<file path="src/rtl/arith_pkg.sv">
// rtl/arith_pkg.sv - shared types and helpers for the nibble-serial arithmetic engine
package arith_pkg;

  typedef enum logic [1:0] {
    IDLE = 2'd0,
    RUN  = 2'd1,
    DONE = 2'd2
  } state_e;

  localparam int NIB_W = 4;

  // Width of the nibble index for a given operand width (at least one bit).
  function automatic int idx_width(input int width);
    int n;
    n = width / NIB_W;
    return (n > 1) ? $clog2(n) : 1;
  endfunction

endpackage

</file>
<file path="src/rtl/add_seq_if.sv">
// rtl/add_seq_if.sv - start/done handshake and operand/result bundle for add_seq
interface add_seq_if #(
  parameter int WIDTH = 16
);
  logic             start;
  logic             sub;
  logic [WIDTH-1:0] a;
  logic [WIDTH-1:0] b;
  logic             cin;
  logic             busy;
  logic             done;
  logic [WIDTH-1:0] sum;
  logic             cout;
  logic             ovf;
  logic             zero;

  modport master (
    output start, sub, a, b, cin,
    input  busy, done, sum, cout, ovf, zero
  );

  modport slave (
    input  start, sub, a, b, cin,
    output busy, done, sum, cout, ovf, zero
  );
endinterface

</file>
<file path="src/rtl/add4.sv">
// rtl/add4.sv - 4-bit carry-lookahead slice; o_gg folds in i_cin so it equals the carry-out
module add4 (
  input  logic [3:0] i_a,
  input  logic [3:0] i_b,
  input  logic       i_cin,
  output logic [3:0] o_s,
  output logic       o_pg,
  output logic       o_gg
);
  logic [3:0] w_g;
  logic [3:0] w_p;
  logic [3:0] w_c;

  assign w_g = i_a & i_b;
  assign w_p = i_a ^ i_b;

  assign w_c[0] = i_cin;
  assign w_c[1] = w_g[0] | (w_p[0] & i_cin);
  assign w_c[2] = w_g[1] | (w_p[1] & w_g[0]) | (w_p[1] & w_p[0] & i_cin);
  assign w_c[3] = w_g[2] | (w_p[2] & w_g[1]) | (w_p[2] & w_p[1] & w_g[0])
                | (w_p[2] & w_p[1] & w_p[0] & i_cin);

  assign o_s  = w_p ^ w_c;
  assign o_pg = &w_p;
  assign o_gg = w_g[3] | (w_p[3] & w_g[2]) | (w_p[3] & w_p[2] & w_g[1])
              | (w_p[3] & w_p[2] & w_p[1] & w_g[0]) | ((&w_p) & i_cin);
endmodule

</file>
<file path="src/rtl/add_seq.sv">
// rtl/add_seq.sv - wide add/sub that reuses one add4 slice, one nibble per clock, LSB first
module add_seq
  import arith_pkg::*;
#(
  parameter int WIDTH = 16
) (
  input logic      clk,
  input logic      rst,
  add_seq_if.slave bus
);
  localparam int NIB   = WIDTH / NIB_W;
  localparam int IDX_W = idx_width(WIDTH);
  localparam logic [IDX_W-1:0] LAST_IDX = IDX_W'(NIB - 1);

  localparam logic [1:0] S_IDLE = IDLE;
  localparam logic [1:0] S_RUN  = RUN;
  localparam logic [1:0] S_DONE = DONE;

  logic [1:0]       r_state;
  logic [WIDTH-1:0] r_a;
  logic [WIDTH-1:0] r_b;
  logic [WIDTH-1:0] r_sum;
  logic [IDX_W-1:0] r_idx;
  logic             r_carry;
  logic             r_cout;
  logic             r_ovf;
  logic             r_zero;

  logic [3:0] w_a_nib;
  logic [3:0] w_b_nib;
  logic [3:0] w_s;
  logic       w_gg;

  assign w_a_nib = r_a[NIB_W*r_idx +: NIB_W];
  assign w_b_nib = r_b[NIB_W*r_idx +: NIB_W];

  add4 u_add4 (
    .i_a  (w_a_nib),
    .i_b  (w_b_nib),
    .i_cin(r_carry),
    .o_s  (w_s),
    .o_pg (),
    .o_gg (w_gg)
  );

  always_ff @(posedge clk) begin
    if (rst) begin
      r_state <= S_IDLE;
      r_a     <= '0;
      r_b     <= '0;
      r_sum   <= '0;
      r_idx   <= '0;
      r_carry <= 1'b0;
      r_cout  <= 1'b0;
      r_ovf   <= 1'b0;
      r_zero  <= 1'b0;
    end else begin
      case (r_state)
        S_IDLE: begin
          if (bus.start) begin
            // Subtraction is A + ~B + 1; cin is deliberately ignored then.
            r_a     <= bus.a;
            r_b     <= bus.sub ? ~bus.b : bus.b;
            r_carry <= bus.sub | bus.cin;
            r_idx   <= '0;
            r_state <= S_RUN;
          end
        end
        S_RUN: begin
          r_sum[NIB_W*r_idx +: NIB_W] <= w_s;
          r_carry <= w_gg;
          if (r_idx == LAST_IDX) begin
            r_cout  <= w_gg;
            r_ovf   <= (r_a[WIDTH-1] == r_b[WIDTH-1]) && (w_s[3] != r_a[WIDTH-1]);
            r_zero  <= (w_s == 4'd0) && (r_sum[WIDTH-NIB_W-1:0] == '0);
            r_state <= S_DONE;
          end else begin
            r_idx <= r_idx + 1'b1;
          end
        end
        S_DONE:  r_state <= S_IDLE;
        default: r_state <= S_IDLE;
      endcase
    end
  end

  assign bus.busy = (r_state != S_IDLE);
  assign bus.done = (r_state == S_DONE);
  assign bus.sum  = r_sum;
  assign bus.cout = r_cout;
  assign bus.ovf  = r_ovf;
  assign bus.zero = r_zero;
endmodule

</file>
<file path="src/flat_wrapper.sv">
// flat-port wrapper written by rule: the top's interface ports become plain ports
module add_seq_flat import arith_pkg::*;
#(
  parameter int WIDTH = 16
)
  (clk, rst, bus_start, bus_sub, bus_a, bus_b, bus_cin, bus_busy, bus_done, bus_sum, bus_cout, bus_ovf, bus_zero);
  add_seq_if #(.WIDTH(WIDTH)) bus_i ();
  input logic clk;
  input logic rst;
  input wire logic [$bits(bus_i.start)-1:0] bus_start;
  input wire logic [$bits(bus_i.sub)-1:0] bus_sub;
  input wire logic [$bits(bus_i.a)-1:0] bus_a;
  input wire logic [$bits(bus_i.b)-1:0] bus_b;
  input wire logic [$bits(bus_i.cin)-1:0] bus_cin;
  output wire logic [$bits(bus_i.busy)-1:0] bus_busy;
  output wire logic [$bits(bus_i.done)-1:0] bus_done;
  output wire logic [$bits(bus_i.sum)-1:0] bus_sum;
  output wire logic [$bits(bus_i.cout)-1:0] bus_cout;
  output wire logic [$bits(bus_i.ovf)-1:0] bus_ovf;
  output wire logic [$bits(bus_i.zero)-1:0] bus_zero;
  assign bus_i.start = bus_start;
  assign bus_i.sub = bus_sub;
  assign bus_i.a = bus_a;
  assign bus_i.b = bus_b;
  assign bus_i.cin = bus_cin;
  assign bus_busy = bus_i.busy;
  assign bus_done = bus_i.done;
  assign bus_sum = bus_i.sum;
  assign bus_cout = bus_i.cout;
  assign bus_ovf = bus_i.ovf;
  assign bus_zero = bus_i.zero;
  add_seq #(.WIDTH(WIDTH)) u_core (.clk(clk), .rst(rst), .bus(bus_i));
endmodule
</file>
<file path="config.mk">
export PLATFORM = asap7
export DESIGN_NAME = add_seq_flat
export DESIGN_NICKNAME = d
export VERILOG_FILES = /design/src/rtl/arith_pkg.sv /design/src/rtl/add_seq_if.sv /design/src/rtl/add4.sv /design/src/rtl/add_seq.sv /design/src/flat_wrapper.sv
export SDC_FILE = /design/constraint.sdc
export NUM_CORES = 1
export LEC_CHECK = 0
export ABC_AREA = 0
export CAP_MARGIN = 20
export CORE_MARGIN = 1
export CORE_UTILIZATION = 30
export CORNER = WC
export DETAILED_ROUTE_END_ITERATION = 8
export DONT_BUFFER_PORTS = 1
export GPL_ROUTABILITY_DRIVEN = 0
export MAX_ROUTING_LAYER = M5
export RECOVER_POWER = 25
export SETUP_SLACK_MARGIN = 50.0
export SLEW_MARGIN = 5
export SYNTH_ARGS = -nofsm -noshare
export SYNTH_HDL_FRONTEND = slang
export SYNTH_SLANG_ARGS = --single-unit
</file>
<file path="constraint.sdc">
# times in ps, capacitances in fF
create_clock -name clk -period 790 [get_ports clk]
set_input_delay 158 -clock clk [delete_from_list [all_inputs] [get_ports clk]]
set_output_delay 158 -clock clk [all_outputs]
set_load 5 [all_outputs]
</file>
<file path="asap7_excerpts/config.mk">
# Excerpt of asap7/config.mk
# A value set with ?= is a default, which the design's own settings replace.
export DONT_USE_CELLS          = *x1p*_ASAP7* *xp*_ASAP7*
export DONT_USE_CELLS          += SDF* ICG*
export IO_PLACER_H             ?= M4
export IO_PLACER_V             ?= M5
export PLACE_DENSITY ?= 0.60
export MIN_ROUTING_LAYER       ?= M2
export MIN_CLK_ROUTING_LAYER   ?= M4
export MAX_ROUTING_LAYER       ?= M7
</file>
<file path="asap7_excerpts/tech.lef">
# Excerpt of asap7/lef/asap7_tech_1x_201209.lef
LAYER M1
  TYPE ROUTING ;
  DIRECTION VERTICAL ;
  PITCH 0.036 ;
  WIDTH 0.018 ;
END M1
LAYER M2
  TYPE ROUTING ;
  DIRECTION HORIZONTAL ;
  WIDTH 0.018 ;
  PITCH 0.045 0.036 ;
END M2
LAYER M3
  TYPE ROUTING ;
  DIRECTION VERTICAL ;
  PITCH 0.036 ;
  WIDTH 0.018 ;
END M3
LAYER M4
  TYPE ROUTING ;
  DIRECTION HORIZONTAL ;
  PITCH 0.048 ;
  WIDTH 0.024 ;
END M4
LAYER M5
  TYPE ROUTING ;
  DIRECTION VERTICAL ;
  PITCH 0.048 ;
  WIDTH 0.024 ;
END M5
LAYER M6
  TYPE ROUTING ;
  DIRECTION HORIZONTAL ;
  PITCH 0.064 ;
  WIDTH 0.032 ;
END M6
LAYER M7
  TYPE ROUTING ;
  DIRECTION VERTICAL ;
  PITCH 0.064 ;
  WIDTH 0.032 ;
  TYPE ROUTING ;
  DIRECTION VERTICAL ;
END M7
# Excerpt of asap7/lef/asap7sc7p5t_28_R_1x_220121a.lef
SITE asap7sc7p5t
  CLASS CORE ;
  SIZE 0.054 BY 0.270 ;
END asap7sc7p5t
</file>
<file path="asap7_excerpts/setRC.tcl">
# Excerpt of asap7/setRC.tcl
# kohm/um and fF/um, for estimates until the routed wires are extracted.
set_layer_rc -layer M2 -resistance 4.62311E-02 -capacitance 1.84542E-01
set_layer_rc -layer M3 -resistance 3.63251E-02 -capacitance 1.53955E-01
set_layer_rc -layer M4 -resistance 2.03083E-02 -capacitance 1.89434E-01
set_layer_rc -layer M5 -resistance 1.93005E-02 -capacitance 1.71593E-01
set_layer_rc -layer M6 -resistance 1.18619E-02 -capacitance 1.76146E-01
set_layer_rc -layer M7 -resistance 1.25311E-02 -capacitance 1.47030E-01
set_wire_rc -signal -resistance 3.23151E-02 -capacitance 1.73323E-01
set_wire_rc -clock -resistance 5.13971E-02 -capacitance 1.44549E-01
</file>
<file path="asap7_excerpts/cells.lib">
/* Parts of the Liberty data used for synthesis and timing (excerpt, values as in the source). It
   holds, for a selection of cell families, the type with the most total area after synthesis (run
   1). It also covers part of the worst setup path after layout (run 1). Some of that path's arcs
   have their delay table, in full. The other tables are samples, cut to their first index points.
   All files have the units and conditions of the first. Other cells, attributes and tables are
   omitted. */
/* asap7/lib/NLDM/asap7sc7p5t_INVBUF_RVT_SS_nldm_220122.lib.gz */
library (asap7sc7p5t_INVBUF_RVT_SS_nldm_211120) {
  delay_model : table_lookup;
  capacitive_load_unit (1,ff);
  leakage_power_unit : "1pW";
  time_unit : "1ps";
  voltage_unit : "1V";
  input_threshold_pct_fall : 50;
  input_threshold_pct_rise : 50;
  nom_temperature : 100;
  nom_voltage : 0.63;
  output_threshold_pct_fall : 50;
  output_threshold_pct_rise : 50;
  slew_lower_threshold_pct_fall : 10;
  slew_lower_threshold_pct_rise : 10;
  slew_upper_threshold_pct_fall : 90;
  slew_upper_threshold_pct_rise : 90;
  operating_conditions (PVT_0P63V_100C) {
    process : 1;
    temperature : 100;
    voltage : 0.63;
  }
  cell (BUFx2_ASAP7_75t_R) {
    area : 0.0729;
    leakage_power () {
      value : 1885.9;
    }
    pin (Y) {
      direction : output;
      function : "A";
    }
    pin (A) {
      direction : input;
      capacitance : 0.5065;
    }
  }
}
/* asap7/lib/NLDM/asap7sc7p5t_OA_RVT_SS_nldm_211120.lib.gz */
library (asap7sc7p5t_OA_RVT_SS_nldm_211120) {
  cell (OA211x2_ASAP7_75t_R) {
    area : 0.11664;
    leakage_power () {
      value : 2244.72;
    }
    pin (Y) {
      direction : output;
      function : "(A1 * B * C) + (A2 * B * C)";
    }
    pin (A1) {
      direction : input;
      capacitance : 0.452518;
    }
    pin (A2) {
      direction : input;
      capacitance : 0.481403;
    }
    pin (B) {
      direction : input;
      capacitance : 0.364942;
    }
    pin (C) {
      direction : input;
      capacitance : 0.375156;
    }
  }
}
/* asap7/lib/NLDM/asap7sc7p5t_SEQ_RVT_SS_nldm_220123.lib */
library (asap7sc7p5t_SEQ_RVT_SS_nldm_220123) {
  power_lut_template (passive_power_template_7x1) {
    variable_1 : input_transition_time;
  }
  cell (DFFHQNx1_ASAP7_75t_R) {
    area : 0.2916;
    leakage_power () {
      value : 3148.24;
    }
    pin (QN) {
      direction : output;
      function : "IQN";
    }
    pin (CLK) {
      direction : input;
      capacitance : 0.446638;
      internal_power () {
        when : "(!D * !QN)";
        fall_power (passive_power_template_7x1) {
          index_1 ("5, 10");
          values ( \
            "0.451302, 0.449199" \
          );
        }
      }
    }
    pin (D) {
      direction : input;
      capacitance : 0.524726;
    }
    ff (IQN,IQNN) {
      clocked_on : "CLK";
      next_state : "!D";
    }
  }
}
/* asap7/lib/NLDM/asap7sc7p5t_SIMPLE_RVT_SS_nldm_211120.lib.gz */
library (asap7sc7p5t_SIMPLE_RVT_SS_nldm_211120) {
  lu_table_template (delay_template_7x7_x1) {
    variable_1 : input_net_transition;
    variable_2 : total_output_net_capacitance;
  }
  cell (AND5x1_ASAP7_75t_R) {
    area : 0.11664;
    pin (Y) {
      direction : output;
      function : "(A * B * C * D * E)";
      timing () {
        related_pin : "D";
        timing_sense : positive_unate;
        timing_type : combinational;
        cell_rise (delay_template_7x7_x1) {
          index_1 ("5, 10, 20, 40, 80, 160, 320");
          index_2 ("5.76, 11.52, 23.04, 46.08, 92.16, 184.32, 368.64");
          values ( \
            "90.91, 128.674, 202.595, 349.888, 644.245, 1232.78, 2409.89", \
            "92.2063, 129.976, 203.894, 351.189, 645.547, 1234.26, 2411.19", \
            "94.3421, 132.114, 206.036, 353.329, 647.687, 1236.22, 2413.33", \
            "97.9564, 135.735, 209.671, 356.964, 651.338, 1239.91, 2416.98", \
            "104.178, 141.967, 215.909, 363.196, 657.557, 1246.3, 2423.2", \
            "114.341, 152.516, 226.56, 373.852, 668.272, 1256.77, 2433.87", \
            "129.3, 167.793, 242.268, 389.783, 684.155, 1272.64, 2449.82" \
          );
        }
      }
    }
    pin (A) {
      direction : input;
      capacitance : 0.481024;
    }
    pin (B) {
      direction : input;
      capacitance : 0.433086;
    }
    pin (C) {
      direction : input;
      capacitance : 0.431762;
    }
    pin (D) {
      direction : input;
      capacitance : 0.431474;
    }
    pin (E) {
      direction : input;
      capacitance : 0.469494;
    }
  }
  cell (NAND2x1_ASAP7_75t_R) {
    area : 0.08748;
    pin (Y) {
      direction : output;
      function : "(!A) + (!B)";
      timing () {
        related_pin : "A";
        timing_sense : negative_unate;
        timing_type : combinational;
        cell_fall (delay_template_7x7_x1) {
          index_1 ("5, 10, 20, 40, 80, 160, 320");
          index_2 ("0.72, 1.44, 2.88, 5.76, 11.52, 23.04, 46.08");
          values ( \
            "10.402, 13.6025, 19.934, 32.554, 57.7606, 108.158, 208.919", \
            "12.0322, 15.2586, 21.6163, 34.2424, 59.4611, 109.865, 210.637", \
            "14.6827, 18.1063, 24.5065, 37.1576, 62.3612, 112.783, 213.525", \
            "18.3263, 22.4295, 29.7093, 42.6, 67.7948, 118.3, 218.948", \
            "23.3257, 28.7459, 37.6811, 52.6073, 78.271, 128.941, 229.611", \
            "28.8695, 36.6375, 48.7152, 67.6634, 98.083, 150.588, 250.867", \
            "33.6787, 45.0014, 62.3365, 88.6727, 127.749, 188.975, 294.827" \
          );
        }
      }
    }
    pin (A) {
      direction : input;
      capacitance : 0.924899;
    }
    pin (B) {
      direction : input;
      capacitance : 0.924444;
    }
  }
  cell (OR4x1_ASAP7_75t_R) {
    area : 0.10206;
    pin (Y) {
      direction : output;
      function : "(A) + (B) + (C) + (D)";
      timing () {
        related_pin : "D";
        timing_sense : positive_unate;
        timing_type : combinational;
        cell_fall (delay_template_7x7_x1) {
          index_1 ("5, 10, 20, 40, 80, 160, 320");
          index_2 ("0.72, 1.44, 2.88, 5.76, 11.52, 23.04, 46.08");
          values ( \
            "56.8821, 63.1783, 73.3117, 90.016, 119.582, 175.923, 287.422", \
            "57.9101, 64.2198, 74.318, 91.0416, 120.609, 176.954, 288.462", \
            "59.705, 66.0229, 76.118, 92.8381, 122.403, 178.752, 290.258", \
            "62.8918, 69.2171, 79.3043, 96.0238, 125.631, 181.93, 293.455", \
            "68.3739, 74.7798, 84.9038, 101.72, 131.353, 187.615, 299.114", \
            "75.2236, 81.9544, 92.5313, 109.861, 140.027, 196.596, 308.073", \
            "85.4376, 92.6479, 103.887, 121.816, 152.666, 209.758, 321.758" \
          );
        }
      }
    }
    pin (A) {
      direction : input;
      capacitance : 0.553988;
    }
    pin (B) {
      direction : input;
      capacitance : 0.50988;
    }
    pin (C) {
      direction : input;
      capacitance : 0.505853;
    }
    pin (D) {
      direction : input;
      capacitance : 0.524946;
    }
  }
}
</file>
== Word-level counts from Yosys, hierarchy flattened ==
Cells that the tools add are included.

* Equality and inequality tests: 8
* Add/subtract/negate cells: 2
* Reductions and logical operators: 13
* Shift operators: 4
* Bitwise logic cells: 30
* Muxes and demuxes: 10

{| class="wikitable"
|+ Operator list
! cell !! count
|-
| negator 4 -> 34 bit || 1
|-
| variable shift 4 x 34 -> 16 bit (first input constant) || 1
|-
| indexed part select 4 x 34 -> 16 bit || 1
|-
| indexed part select 16 x 5 -> 4 bit || 2
|-
| bitwise mux 16 bit || 1
|-
| 2-to-1 mux 16 bit || 1
|-
| NOT 16 bit || 1
|-
| bitwise AND 1 bit || 15
|-
| logical NOT 12 bit || 1
|-
| bitwise OR 1 bit || 11
|-
| 2-to-1 mux 2 bit || 4
|-
| case mux 2 bit (2 select lines) || 2
|-
| AND reduction 2 bit || 4
|-
| XOR 4 bit || 2
|-
| bitwise AND 4 bit || 1
|-
| equality test 2 bit (second input constant) || 2
|-
| logical NOT 4 bit || 1
|-
| inequality test 2 bit (second input constant) || 2
|-
| AND reduction 4 bit || 1
|-
| nonzero test 2 bit || 2
|-
| AND reduction 3 bit || 1
|-
| adder 2 x 1 -> 2 bit (second input constant) || 1
|-
| equality test 2 x 1 -> 1 bit (second input constant) || 1
|-
| logical AND 1 bit || 2
|-
| other kinds (6) || 6
|}

* Input port bits: 37
* Logic and storage cells: 76
* Register bits: 56
* Output and inout port bits: 21

== Logic depth before layout (Yosys ltp) ==
Gate-level depths: netlist (run 1).

* Depth in word-level cells: 9
* Mapped depth: 15
* Depth with buffers taken out: 11

== Cells and area by module ==
Synthesis (run 1) repeated with hierarchy kept, for this count alone.

* Cell total of the unflattened synthesis: 370
* Area, all modules: 46.189 um^2

{| class="wikitable"
|+ Modules (own cells, without submodules)
! module !! cells an instance !! area each (um^2) !! instances !! sequential area each (um^2)
|-
| add_seq || 352 || 43.740 || 1 || 16.330
|-
| add4 || 18 || 2.449 || 1 || 0.000
|}

== Least setup slack after synthesis (run 1) ==
OpenSTA, ideal clock, no wires.

* Path type: register to register
* Start point: reg u_core.r_idx[0]
* End point: reg u_core.r_zero, in the netlist u_core.bus.zero
* Arrival: 668.9 ps
* Cell stages (with the launch flop): 16
* Path slack: 91.1 ps
* Path buffers: 4
* Setup time: 30.0 ps
* Data required time: 760.0 ps
* Path through: DFFHQNx1 > BUFx6f > BUFx12f > BUFx8 > BUFx2 > NAND2x1 > OA211x2 > AO21x1 > FAx1 > INVx1 > FAx1 > AND5x1 > AND4x1 > INVx1 > OR4x1 > OAI21x1

* Longest elaborated chain between the ends: 9
* Elaborated cells on any way between the ends: 24

{| class="wikitable"
|+ Ends and longest elaborated chain
! what !! line !! RTL
|-
| start, declared || add_seq.sv:23 || <nowiki>logic [IDX_W-1:0] r_idx;</nowiki>
|-
| start signal, assigned || add_seq.sv:78 || <nowiki>r_idx <= r_idx + 1'b1;</nowiki>
|-
| indexed part select 16 x 5 -> 4 bit (on tied branches) || add_seq.sv:34, add_seq.sv:35 ||
|-
| XOR 4 bit or bitwise AND 4 bit (tied branches) || add4.sv:15, add4.sv:14 ||
|-
| bitwise AND 1 bit (on tied branches) || add4.sv:20, add4.sv:21 ||
|-
| bitwise OR 1 bit (tied with other cells) || add4.sv:20 || <nowiki>assign w_c[3] = w_g[2] | (w_p[2] & w_g[1]) | (w_p[2] & w_p[1] & w_g[0])</nowiki>
|-
| bitwise OR 1 bit or bitwise AND 1 bit (tied branches) || add4.sv:20, add4.sv:21 ||
|-
| bitwise OR 1 bit || add4.sv:21 || <nowiki>| (w_p[2] & w_p[1] & w_p[0] & i_cin);</nowiki>
|-
| XOR 4 bit || add4.sv:23 || <nowiki>assign o_s = w_p ^ w_c;</nowiki>
|-
| logical NOT 4 bit || add_seq.sv:75 || <nowiki>r_zero <= (w_s == 4'd0) && (r_sum[WIDTH-NIB_W-1:0] == '0);</nowiki>
|-
| logical AND 1 bit || add_seq.sv:75 ||
|-
| end signal, assigned || add_seq.sv:75 ||
|-
| end, declared || add_seq.sv:27 || <nowiki>logic r_zero;</nowiki>
|}

Several ways; a longest one is shown, not always the timed one.
A chain may end at the register's enable or synchronous reset.

== Worst setup path in the final report (run 1) ==
Ends and elaborated chain as after synthesis.

== The excerpt's cells in the synthesized netlist (run 1) ==
{| class="wikitable"
|+ Instances and area
! cell type !! count !! area of all instances (um^2)
|-
| DFFHQNx1 || 56 || 16.330
|-
| OA211x2 || 64 || 7.465
|-
| BUFx2 || 64 || 4.666
|-
| NAND2x1 || 52 || 4.549
|-
| OR4x1 || 3 || 0.306
|-
| AND5x1 || 1 || 0.117
|-
| other types (25) || 141 || 13.384
|-
| all cells || 381 || 46.816
|}

== Slew, load and delay along the final worst setup path (run 1) ==
With extracted wires. A load is pins plus wire; the timer also models wire resistance, so a delay can differ from the table's value at that load.

* Path type: register to register
* Clock arrival at the launching flip-flop: 86.3 ps

{| class="wikitable"
|+ Arcs
! cell type !! arc !! transitions !! input wire delay (ps) !! input transition (ps) !! fanout !! load capacitance (fF) !! cell delay (ps)
|-
| DFFHQNx2 || CLK->QN || rise->rise || 0.0 || 44.5 || 19 || 14.11 || 145.2
|-
| BUFx3 || A->Y || rise->rise || 3.6 || 125.8 || 24 || 19.24 || 89.6
|-
| NAND2x1 || A->Y || rise->fall || 3.4 || 104.8 || 1 || 0.50 || 23.1
|-
| OA211x2 || B->Y || fall->fall || 0.1 || 21.2 || 3 || 1.80 || 59.5
|-
| OR2x4 || B->Y || fall->fall || 0.1 || 26.2 || 1 || 1.74 || 52.9
|-
| FAx1 || A->SN || fall->rise || 0.1 || 21.2 || 2 || 2.14 || 94.8
|-
| AND5x1 || D->Y || rise->rise || 0.5 || 117.1 || 1 || 0.72 || 75.6
|-
| AND4x1 || D->Y || rise->rise || 0.1 || 26.5 || 1 || 0.67 || 47.1
|-
| INVx1 || A->Y || rise->fall || 0.0 || 22.6 || 1 || 0.63 || 13.4
|-
| OR4x1 || D->Y || fall->fall || 0.0 || 12.5 || 1 || 0.92 || 60.1
|-
| OAI21x1 || A2->Y || fall->rise || 0.0 || 26.1 || 1 || 0.57 || 19.2
|}

* Arrival: 774.8 ps
* Data required time: 860.3 ps
* Path slack: 85.5 ps

==> summary.md, run 1 <==
| Metric | Value |
|---|---|
| Outcome | complete, no violations |
| Vias | 2708 |
| Post-Syn Area | 46.8 um^2 |
| Final setup fails | 0 |
| Vias per inst | 6.62 |
| Share of cells above drive strength 1 | 36.4% |
| Die height | 14.5 um |
| Adder-cell share of the synthesized area | 1.15% |
| Synth cell types | 31 |
| Post-route minimum period | 704 ps |
| Worst setup SP type | register |
| Design Area, Final | 44.9 um^2 |
| H-tree depth | 2 |
| Worst path arrival time | 775 ps |
| Width of the chip | 14.5 um |
| Vias in the first global route | 2459 |
| WP data required | 860 ps |
| Rows | 45 |
| Number of buffers created by CTS | 5 |
| Largest area contributor in the netlist | DFFHQNx1 |
| CTS tree | done |
| Routed length per instance | 2.01 um |
| F_max | 1420 MHz |
| Pwr/cell area | 3520 nW/um^2 |
| Initial DRC count | 104 |
| Post-synthesis compound-gate area fraction | 21.6% |
| Xor/xnor cell area share of the yosys netlist | 6.51% |
| Peak supply drop | 0.000896 V |
| Fillers | 660 |
| Crit path max fanout | 24 |
| Final Max Slew Viols | 0 |
| I/O Buffers | 0 |
| Grt ovf | 0 |
| Seq/Total Area, Yosys | 34.9% |
| Fin crit share | 89.2% |
| Worst-Skew Late Latency | 87 ps |
| Storage element area | 16.3 um^2 |
| Starting Density | 31.0% |
| Rel. slew slack | 33.2% |
| Simple-Gate Fraction of Synth Area | 18.7% |
| Synth warn | 1 |
| Synth Area per Inst | 0.123 um^2 |
| Largest net degree at the start of global routing | 53 |
| Die area | 210 um^2 |
| Fin Setup TNS | 0 ps |
| Cts repair resizes | 0 |
| Pleak | 504 nW |
| Layout Skew | 5.81 ps |
| Synth Net Count | 420 |
| DR DRC count | 0 |
| Hold/Removal Path Class | input pin to register |
| Clk sink count | 56 |
| Root buffer cell | BUFx4 |
| Reg clk slew, reported paths | 45 ps |
| RSZ-0062 raised after global routing | no |
| Clock Tree Buf Depth | 2 |
| Gate Count Post-Synth | 381 |
| # diodes | 0 |
| Overall Global Routing Usage | 6.24% |
| Layout area overhead | -4.17% |
| # IOs | 58 |
| Largest family of logic cells by synthesized area | compound AO/OA/AOI/OAI gates |
| First-pass GRT wire length | 1.25 mm |
| Multi-input logic area | 22.4 um^2 |
| Post-CTS Hold Fix Bufs | 0 |
| Postcts setup bufs | 0 |
| Yosys top cell area share | 34.9% |
| Worst setup EP type | register |
| Routed WL | 821 um |
| #FFs+latches synth | 56 |
| Core area | 151 um^2 |
| Maxcap violations | 0 |
| Area contributors post-synth | DFFHQNx1 35%, OA211x2 16%, BUFx2 10% |
| Final hold vios | 0 |
| Final HPWL DP | 629 um |
| Total power draw | 0.158 mW |
| Setup CP Type | register to register |
| Initial DRT Pass Iterations | 4 |
| Nets | 357 |
| Post-route ant nets | 0 |
| Dpl cell area | 43.6 um^2 |
| Slew at the pin closest to its max-slew limit | 214 ps |
metal layers:
layer / up-vias / track usage, % / routed length [um]
M6: 0 / - / 0
M2: 1458 / 11.0 / 345
M3: 133 / 8.48 / 357
M4: 34 / 2.04 / 67
M5: 0 / 2.18 / 50
M1: 1083 / - / -
M7: - / - / 0
power by group:
group | leakage [nW] | internal [mW] | switching, mW
sequential | 153 | 0.0716 | 0.00328
clock | 23.5 | 0.0235 | 0.0210
combinational | 328 | 0.0188 | 0.0193
cells by family (layout without fill, tap and decap cells):
group / count (synthesis) / count (layout)
flip-flops: 56 / 56
adder cells (fa/ha/maj): 3 / 3
AND/OR/NAND/NOR: 95 / 95
XOR/XNOR: 19 / 19
buffers and inverters: 119 / 57
AO/OA/AOI/OAI: 89 / 89
critical path, stage by stage (launching register included):
cell	delay, ps
DFFHQNx2	145
BUFx3	90
NAND2x1	23
OA211x2	60
OR2x4	53
FAx1	95
AND5x1	76
AND4x1	47
INVx1	13
OR4x1	60
OAI21x1	19
worst paths after layout:
check                                      from               to  slack (ps)  depth (start not counted)
worst max-delay path            u_core.r_idx[0]  u_core.bus.zero          86                         10
worst min-delay path                        rst  u_core.r_idx[0]          49                          1
worst max register to register  u_core.r_idx[0]  u_core.bus.zero          86                         10
worst min register to register  u_core.bus.zero  u_core.bus.zero          99                          2
sequential cells by signal, summed over array words and instances, names as in the netlist:
register and flops:
u_core.r_a 16, u_core.bus.cout 1, u_core.r_idx 2, u_core.bus.sum 16, u_core.r_b 16, u_core.bus.ovf 1
u_core.r_carry 1, u_core.bus.zero 1, u_core.r_state 2
cell type report:
class	count	share of cell area, %
sequential	56	36.4
inverter	46	4.52
clock buffer	7	2.57
tap	90	5.85
timing repair buffer	3	0.520
clock inverter	1	0.162
multi-input combinational	206	50.0
cell usage in the layout (no fill, tap or decap):
cell	count
AND2x2	1
AND3x1	2
AND4x1	3
AND5x1	1
AO21x1	10
AOI21x1	2
BUFx10	1
BUFx2	2
BUFx24	1
BUFx3	1
BUFx4	5
DFFHQNx1	55
DFFHQNx2	1
FAx1	2
INVx1	45
INVx2	1
INVx3	1
MAJx2	1
NAND2x1	52
NAND2x2	1
NOR2x1	9
NOR3x1	3
OA211x2	64
OA21x2	9
OA22x2	1
OA31x2	1
OAI21x1	2
OR2x2	5
OR2x4	1
OR3x1	14
OR4x1	3
XNOR2x2	9
XOR2x2	10
Yosys cell counts, drive strengths merged:
library cell and count:
OR4 3, AOI21 2, XNOR2 9, OAI21 2
OA22 1, INV 46, OA21 9, AO21 10
AND4 3, AND3 2, OR2 6, OA31 1
BUF 73, OR3 14, AND5 1, NOR3 3
AND2 1, FA 2, XOR2 10, MAJ 1
DFFHQN 56, NOR2 9, OA211 64, NAND2 53
through the flow:
step | hold WS, ps | std cells | util, % | worst slack (ps)
6_report | 49.4 | 409 | 29.7 | 85.5
5_1_grt | 41.3 | 409 | 29.7 | 72.3
4_1_cts | 47.5 | 409 | 29.7 | 99.2
3_5_place_dp | 98.4 | 401 | 28.9 | 102
3_3_place_gp | 98.2 | 401 | 28.9 | 110
2_1_floorplan | 90.8 | 381 | - | 91.1
No activity file was read; power rests on OpenSTA's default activity.
==> run 2, diff against run 1 <==
CORE_UTILIZATION = 45   (was 30)
CTS_BUF_LIST = BUFx16f_ASAP7_75t_R   (was unset)
==> run 2 against run 1 <==
Against the previous run:
- sequential power up 1%
- sequential cell count did not move
- cell count fell by 3.7%
- global-route usage up 2.1 points
- highest routed layer unchanged
- wire length shrank 4.1%
- maximum frequency increased by 6.0%
- clock power increased by 49%
- cell area up 0.94%
- register-to-register slack improved by 40 ps
==> summary.md, run 2 (synthesized netlist as in run 1, its figures left out) <==
| Metric | Value |
|---|---|
| Layout area overhead | -3.27% |
| Fillers | 512 (-22%) |
| Post-route ant nets | 0 (unchanged) |
| Starting Density | 46.2% (+15 points) |
| Post-place setup slack | 125 ps (+23.7 ps) |
| Number of buffers created by CTS | 5 (unchanged) |
| Setup CP Type | register to register |
| Pwr/cell area | 3990 nW/um^2 (+13%) |
| Die height | 12.2 um (-16%) |
| Initial DRT Pass Iterations | 4 (unchanged) |
| Commonest cells after routing, fill and taps aside | 64 x OA211x2, 55 x DFFHQNx1, 52 x NAND2x1 |
| Crit path max fanout | 18 (-25%) |
| Width of the chip | 12.2 um (-16%) |
| Final hold vios | 0 (unchanged) |
| Worst path arrival time | 701 ps (-74 ps) |
| WP data required | 826 ps (-34 ps) |
| Clock share of power | 36.7% (+8.5 points) |
| Postcts setup bufs | 0 (unchanged) |
| Internal Power | 0.133 mW (+17%) |
| Storage element area | 16.3 um^2 (unchanged) |
| Hold/Removal Path Class | input pin to register |
| Final HPWL DP | 582 um (-7.6%) |
| I/O Buffers | 0 (unchanged) |
| # diodes | 0 (unchanged) |
| Post-route minimum period | 665 ps (-39.9 ps) |
| F_max | 1500 MHz (+6.0%) |
| Worst setup EP type | register |
| Die area | 149 um^2 (-29%) |
| Vias in the first global route | 2558 (+4.0%) |
| Fin cells | 394 (-3.7%) |
| Worst setup SP type | register |
| Initial DRC count | 59 (-43%) |
| NetSw | 0.0473 mW (+8.6%) |
| Overall Global Routing Usage | 8.35% (+2.1 points) |
| Worst-Skew Late Latency | 57 ps (-30 ps) |
| # IOs | 58 (unchanged) |
| Sw frac | 26.2% (-1.4 points) |
| Core area | 101 um^2 (-33%) |
| Post-CTS Hold Fix Bufs | 0 (unchanged) |
| Routed WL | 787 um (-4.1%) |
| Slew at the pin closest to its max-slew limit | 228 ps (+14.6 ps) |
| Pleak | 526 nW (+4.2%) |
| Nets | 358 (+0.28%) |
| Fin crit share | 84.1% (-5.1 points) |
| Cts repair resizes | 0 (unchanged) |
| CTS tree | done |
| Layout Skew | 3.19 ps (-2.63 ps) |
| M3 GRT Util | 12.5% (+4.0 points) |
| Final Max Slew Viols | 0 (unchanged) |
| Final setup fails | 0 (unchanged) |
| RSZ-0062 raised after global routing | no |
| Reg clk slew, reported paths | 18 ps (-27 ps) |
| Fin Setup TNS | 0 ps (unchanged) |
| Routed length per instance | 2.00 um (-0.49%) |
| Grt ovf | 0 (unchanged) |
| WHS | 88.9 ps (+39.4 ps) |
| Rel. slew slack | 28.6% (-4.6 points) |
| Placed insts | 386 (-3.7%) |
| DR DRC count | 0 (unchanged) |
| Fin worst setup slack | 125 ps (+39.9 ps) |
| First-pass GRT wire length | 1.22 mm (-2.7%) |
| Clock Tree Buf Depth | 2 (unchanged) |
| H-tree depth | 2 (unchanged) |
| Multi-input logic area | 22.4 um^2 (unchanged) |
| M2 Use GR | 14.0% (+3.1 points) |
| Root buffer cell | BUFx16f |
| Vias | 2664 (-1.6%) |
| Total power draw | 0.181 mW (+15%) |
| Peak supply drop | 0.00136 V (+51%) |
| Outcome | complete, no violations |
| Most common cell after layout, fill and taps aside | OA211x2 |
| Rows | 37 (-18%) |
| Most Crowded Layer GR | M2 |
| Clk sink count | 56 (unchanged) |
| Flop pwr share | 42.0% (-5.5 points) |
| Vias per inst | 6.76 (+2.1%) |
| Comb pwr share | 21.3% (-3.0 points) |
| Largest net degree at the start of global routing | 53 (unchanged) |
| Share of cells above drive strength 1 | 36.6% (+0.20 points) |
| Maxcap violations | 0 (unchanged) |
| M4 Usage GRT | 2.11% (+0.075 points) |
-- run 2: cell types whose count changed in the layout (fill, tap and decap cells not counted), sizes merged --
| cell | before | now |
|---|---|---|
| INV | 47 | 48 |
-- run 2: final cells by class --
cell class / instances / area share (%)
Clock buffer: 6 / 4.25
Clock inverter: 2 / 0.290
Inverter: 46 / 4.48
Multi-Input combinational cell: 206 / 49.5
Sequential cell: 56 / 36.1
Tap cell: 74 / 4.76
Timing Repair Buffer: 4 / 0.644
-- run 2: path summary, 6_finish.rpt --
path | slack (ps) | end | start | depth (start not counted)
min reg2reg | 103 | u_core.bus.zero | u_core.bus.zero | 2
max reg2reg | 125 | u_core.bus.zero | u_core.r_idx[0] | 10
max | 125 | u_core.bus.zero | u_core.r_idx[0] | 10
min | 89 | u_core.r_idx[0] | rst | 1
-- run 2: per-layer routing --
layer / routed length, um / share of wire, %
M5: 47 / 6.0
M6: 0 / 0
M4: 48 / 6.1
M7: 0 / 0
M2: 322 / 41
M3: 368 / 47
-- run 2: power groups by stage --
stage | Sequential (mW) | Clock (mW) | Combinational, mW
after floorplan | 0.0769 | 0 | 0.0416
after global placement | 0.0778 | 0 | 0.0385
after detailed placement | 0.0777 | 0 | 0.0386
after CTS | 0.0760 | 0.0667 | 0.0387
after global routing | 0.0761 | 0.0686 | 0.0406
final | 0.0759 | 0.0663 | 0.0386
-- run 2: through the flow --
step           util [%]  cell area, um^2
2_1_floorplan         -             46.8
4_1_cts            44.7             45.3
3_3_place_gp       42.6             43.2
3_5_place_dp       42.6             43.2
6_report           44.7             45.3
5_1_grt            44.7             45.3
-- run 2: critical path, stage by stage, from the launching register on --
cell	delay [ps]
DFFHQNx2	136
BUFx2	82
NAND2x1	21
OA211x2	58
OR2x4	53
FAx1	80
AND5x1	73
AND4x1	47
INVx1	13
OR4x1	60
OAI21x1	19
==> run 3, diff against run 2 <==
ABC_AREA = 1   (was 0)
clock period = 595 ps   (was 790 ps; I/O delays follow)
==> run 3 against run 2 <==
Against the previous run:
- the run now ends with negative setup slack unresolved
- non-clock buffer count rose by 22
- clock power rose by 15%
- via count rose by 2.4%
- hold slack got worse by 35 ps
- register-to-register slack got worse by 140 ps
- first-iteration DRC count fell by 1.7%
- sequential cell count did not move
- utilization rose by 4.0 points
- cell count rose by 11%
- synthesized cell count fell by 4.2%
- wire length fell by 0.76%
- sequential power rose by 33%
- critical path type unchanged
==> summary.md, run 3 <==
| Metric | Value |
|---|---|
| # IOs | 58 (unchanged) |
| Hold Path Sink | u_core.bus.zero |
| Top FF cell, synth | DFFHQNx1 |
| Fillers | 572 (+12%) |
| Reg clk slew, reported paths | 19 ps (about the same) |
| Fin crit share | 102% (+18 points) |
| Peak supply drop | 0.00207 V (+53%) |
| Seq/Total Area, Yosys | 35.7% (+0.79 points) |
| Synth Net Count | 404 (-3.8%) |
| Reg2reg path depth | 13 (+3) |
| Initial DRT Pass Iterations | 2 (-2) |
| R2r endpoint | u_core.bus.zero |
| Overall Global Routing Usage | 8.79% (+0.44 points) |
| I/O Buffers | 0 (unchanged) |
| Post-route ant nets | 0 (unchanged) |
| Pleak | 596 nW (+13%) |
| Worst Hold Path Cells | 1 (unchanged) |
| WP data required | 633 ps (-193 ps) |
| Synth cell types | 30 (-3.2%) |
| Share of cells above drive strength 1 | 35.6% (-0.95 points) |
| Cell Chain, Critical Path | INVx11 -> NOR2x2 -> AO22x1 -> AO221x1 -> FAx1 -> INVx1 -> FAx1 -> AND4x1 -> AND3x1 -> NAND3x1 -> AOI21x1 -> NAND2x1 -> AOI21x1 |
| Clock Tree Buf Depth | 2 (unchanged) |
| Hold path start | rst |
| Post-place setup slack | -13.7 ps (-139 ps) |
| Worst setup SP type | register |
| Xor/xnor cell area share of the yosys netlist | 6.69% (+0.18 points) |
| Slew at the pin closest to its max-slew limit | 305 ps (+77.0 ps) |
| Rel. slew slack | 4.57% (-24 points) |
| Flop pwr share | 43.8% (+1.8 points) |
| Post-CTS Hold Fix Bufs | 0 (unchanged) |
| Comb pwr share | 23.1% (+1.8 points) |
| Adder-cell share of the synthesized area | 1.18% (+0.026 points) |
| #FFs+latches synth | 56 (unchanged) |
| Commonest cells after routing, fill and taps aside | 57 x INVx1, 55 x DFFHQNx1, 36 x OA21x2 |
| Most common cell after layout, fill and taps aside | INVx1 |
| CTS tree | done |
| Synth warn | 1 (unchanged) |
| Number of buffers created by CTS | 5 (unchanged) |
| # diodes | 0 (unchanged) |
| Clk sink count | 56 (unchanged) |
| Synth Area per Inst | 0.125 um^2 (+2.1%) |
| Post-route minimum period | 605 ps (-59.8 ps) |
| Largest family of logic cells by synthesized area | compound AO/OA/AOI/OAI gates |
| Final hold vios | 0 (unchanged) |
| Grt ovf | 0 (unchanged) |
| Layout Skew | 3.75 ps (+0.558 ps) |
| Width of the chip | 12.1 um (-0.93%) |
| Root buffer cell | BUFx16f |
| Final HPWL DP | 610 um (+4.8%) |
| Pwr/cell area | 4720 nW/um^2 (+18%) |
| Area contributors post-synth | DFFHQNx1 36%, OA21x2 8.0%, AOI21x1 7.1% |
| CP bufs+invs | 2 (unchanged) |
| Outcome | finished with violations |
| Asr flop ratio synth | 0% (unchanged) |
| Final setup fails | 1 (+1) |
| Vias in the first global route | 2767 (+8.2%) |
| Nets | 403 (+13%) |
| Layout area overhead | 6.66% |
| Violated checks | negative setup slack |
| Post-Syn Area | 45.8 um^2 (-2.2%) |
| Sw frac | 26.9% (+0.78 points) |
| Vias | 2727 (+2.4%) |
| Rows | 37 (unchanged) |
| Largest area contributor in the netlist | DFFHQNx1 |
| Die area | 146 um^2 (-1.8%) |
| WP depth | 13 (+3) |
| Top-count cell post-synth | DFFHQNx1 |
| Worst setup EP type | register |
| Initial DRC count | 58 (-1.7%) |
| Core area | 100 um^2 (-1.1%) |
| Maxcap violations | 0 (unchanged) |
| Commonest cells post-synth | 56 x DFFHQNx1, 55 x INVx1, 36 x OA21x2 |
| Slowest stage delay, CP | 130 ps (-6 ps) |
| Largest net degree at the start of global routing | 43 (-19%) |
| Worst Setup SP | u_core.r_idx[0] |
| Vias per inst | 6.21 (-8.1%) |
| Routed length per instance | 1.78 um (-11%) |
| Yosys top cell area share | 35.7% (+0.79 points) |
| Worst-Skew Late Latency | 57 ps (about the same) |
| DR DRC count | 0 (unchanged) |
| Post-route core utilization | 48.7% (+4.0 points) |
| Simple-Gate Fraction of Synth Area | 15.5% (-3.1 points) |
| Internal Power | 0.168 mW (+26%) |
| Crit path max fanout | 5 (-13) |
| Worst R2R Setup Slack | -10 ps (-135 ps) |
| NetSw | 0.0621 mW (+31%) |
| Gate Count Post-Synth | 365 (-4.2%) |
| Clock share of power | 33.1% (-3.6 points) |
| RSZ-0062 raised after global routing | yes |
| F_max | 1650 MHz (+9.9%) |
| H-tree depth | 2 (unchanged) |
| First-pass GRT wire length | 1.29 mm (+6.1%) |
| Starting Density | 45.6% (-0.54 points) |
| Post-synthesis compound-gate area fraction | 27.9% (+6.3 points) |
| Critical Path Slowest Stage Cell | DFFHQNx2 |
| Dpl cell area | 46.5 um^2 (+7.6%) |
| CP delay by family, top | simple AND/OR/NAND/NOR gates |
| Reg2reg start | u_core.r_idx[0] |
| Setup CP Type | register to register |
| Final Max Slew Viols | 0 (unchanged) |
| Design Area, Final | 48.8 um^2 (+7.8%) |
| Routed WL | 781 um (-0.76%) |
| Die height | 12.1 um (-0.93%) |
| Fin worst setup slack | -9.78 ps (-135 ps) |
| Worst path arrival time | 643 ps (-58 ps) |
| Hold/Removal Path Class | input pin to register |
run 3: cell types whose count changed after synthesis, sizes merged, moves of 8 or more:
cell,delta
OA21,+27
NOR2,+13
AND2,+10
OR3,-13
AOI21,+26
NAND2,-20
BUF,-39
AO21,+9
OA211,-48
INV,+14
OAI21,+8
run 3: what timing repair did:
| item | CTS | global route |
|---|---|---|
| resized for setup | 2 | 4 |
| setup buffers | 2 | 4 |
| setup endpoints to repair | 5 | 10 |
| pin swaps | 8 | 7 |
run 3: kinds of logic (layout without fill, tap and decap cells):
logic type / Yosys count / in the layout
DFF: 56 / 56
buffers and inverters: 94 / 94
xor gates and xnor gates: 19 / 19
and+or+nand+nor: 76 / 76
adders and majority gates: 3 / 3
AOI/OAI and AO/OA: 117 / 117
run 3: final cells by class:
type | instances | area, um^2 | area share (%)
Multi-Input combinational cell | 215 | 23.6 | 48.3
Inverter | 60 | 2.92 | 5.97
Clock inverter | 3 | 0.146 | 0.299
Clock buffer | 5 | 1.60 | 3.28
Tap cell | 74 | 2.16 | 4.42
Timing Repair Buffer | 26 | 2.08 | 4.27
Sequential cell | 56 | 16.3 | 33.5
run 3: routing by layer:
metal,routed length [um],GRT usage [%]
M2,315,14.7
M3,380,13.6
M4,39,1.73
M5,46,2.91
M6,0,-
M7,0,-
run 3: worst max-delay path by stage:
stage	to	slack (ps)
global route	u_core.bus.zero	-35
detailed placement	u_core.bus.zero	-14
finish	u_core.bus.zero	-10
global placement	u_core.bus.zero	-5
CTS	u_core.bus.zero	-6
floorplan	u_core.bus.zero	-74
run 3: worst register-to-register path: cells and delay by family (launching register included):
| kind | cells | stage delay (ps) |
|---|---|---|
| buf+inv | 2 | 51 |
| flops | 1 | 130 |
| simple gates | 5 | 150 |
| compound gates | 4 | 138 |
| fa+ha+maj | 2 | 117 |
run 3: power by group through the flow:
stage	Sequential, mW	Clock, mW	Combinational [mW]
floorplan	0.102	0	0.0499
global placement	0.103	0	0.0507
CTS	0.101	0.0775	0.0516
detailed placement	0.103	0	0.0510
global route	0.101	0.0801	0.0560
finish	0.101	0.0763	0.0532
run 3: per-stage QoR:
| step | power, mW | cells | hold WS [ps] | TNS (ps) |
|---|---|---|---|---|
| 2_1_floorplan | 0.152 | 365 | 75.6 | -73.9 |
| 3_3_place_gp | 0.154 | 425 | 77.9 | -4.75 |
| 3_5_place_dp | 0.154 | 425 | 78.5 | -13.7 |
| 4_1_cts | 0.230 | 435 | 53.0 | -5.60 |
| 5_1_grt | 0.237 | 439 | 51.1 | -35.7 |
| 6_report | 0.230 | 439 | 54.2 | -9.78 |
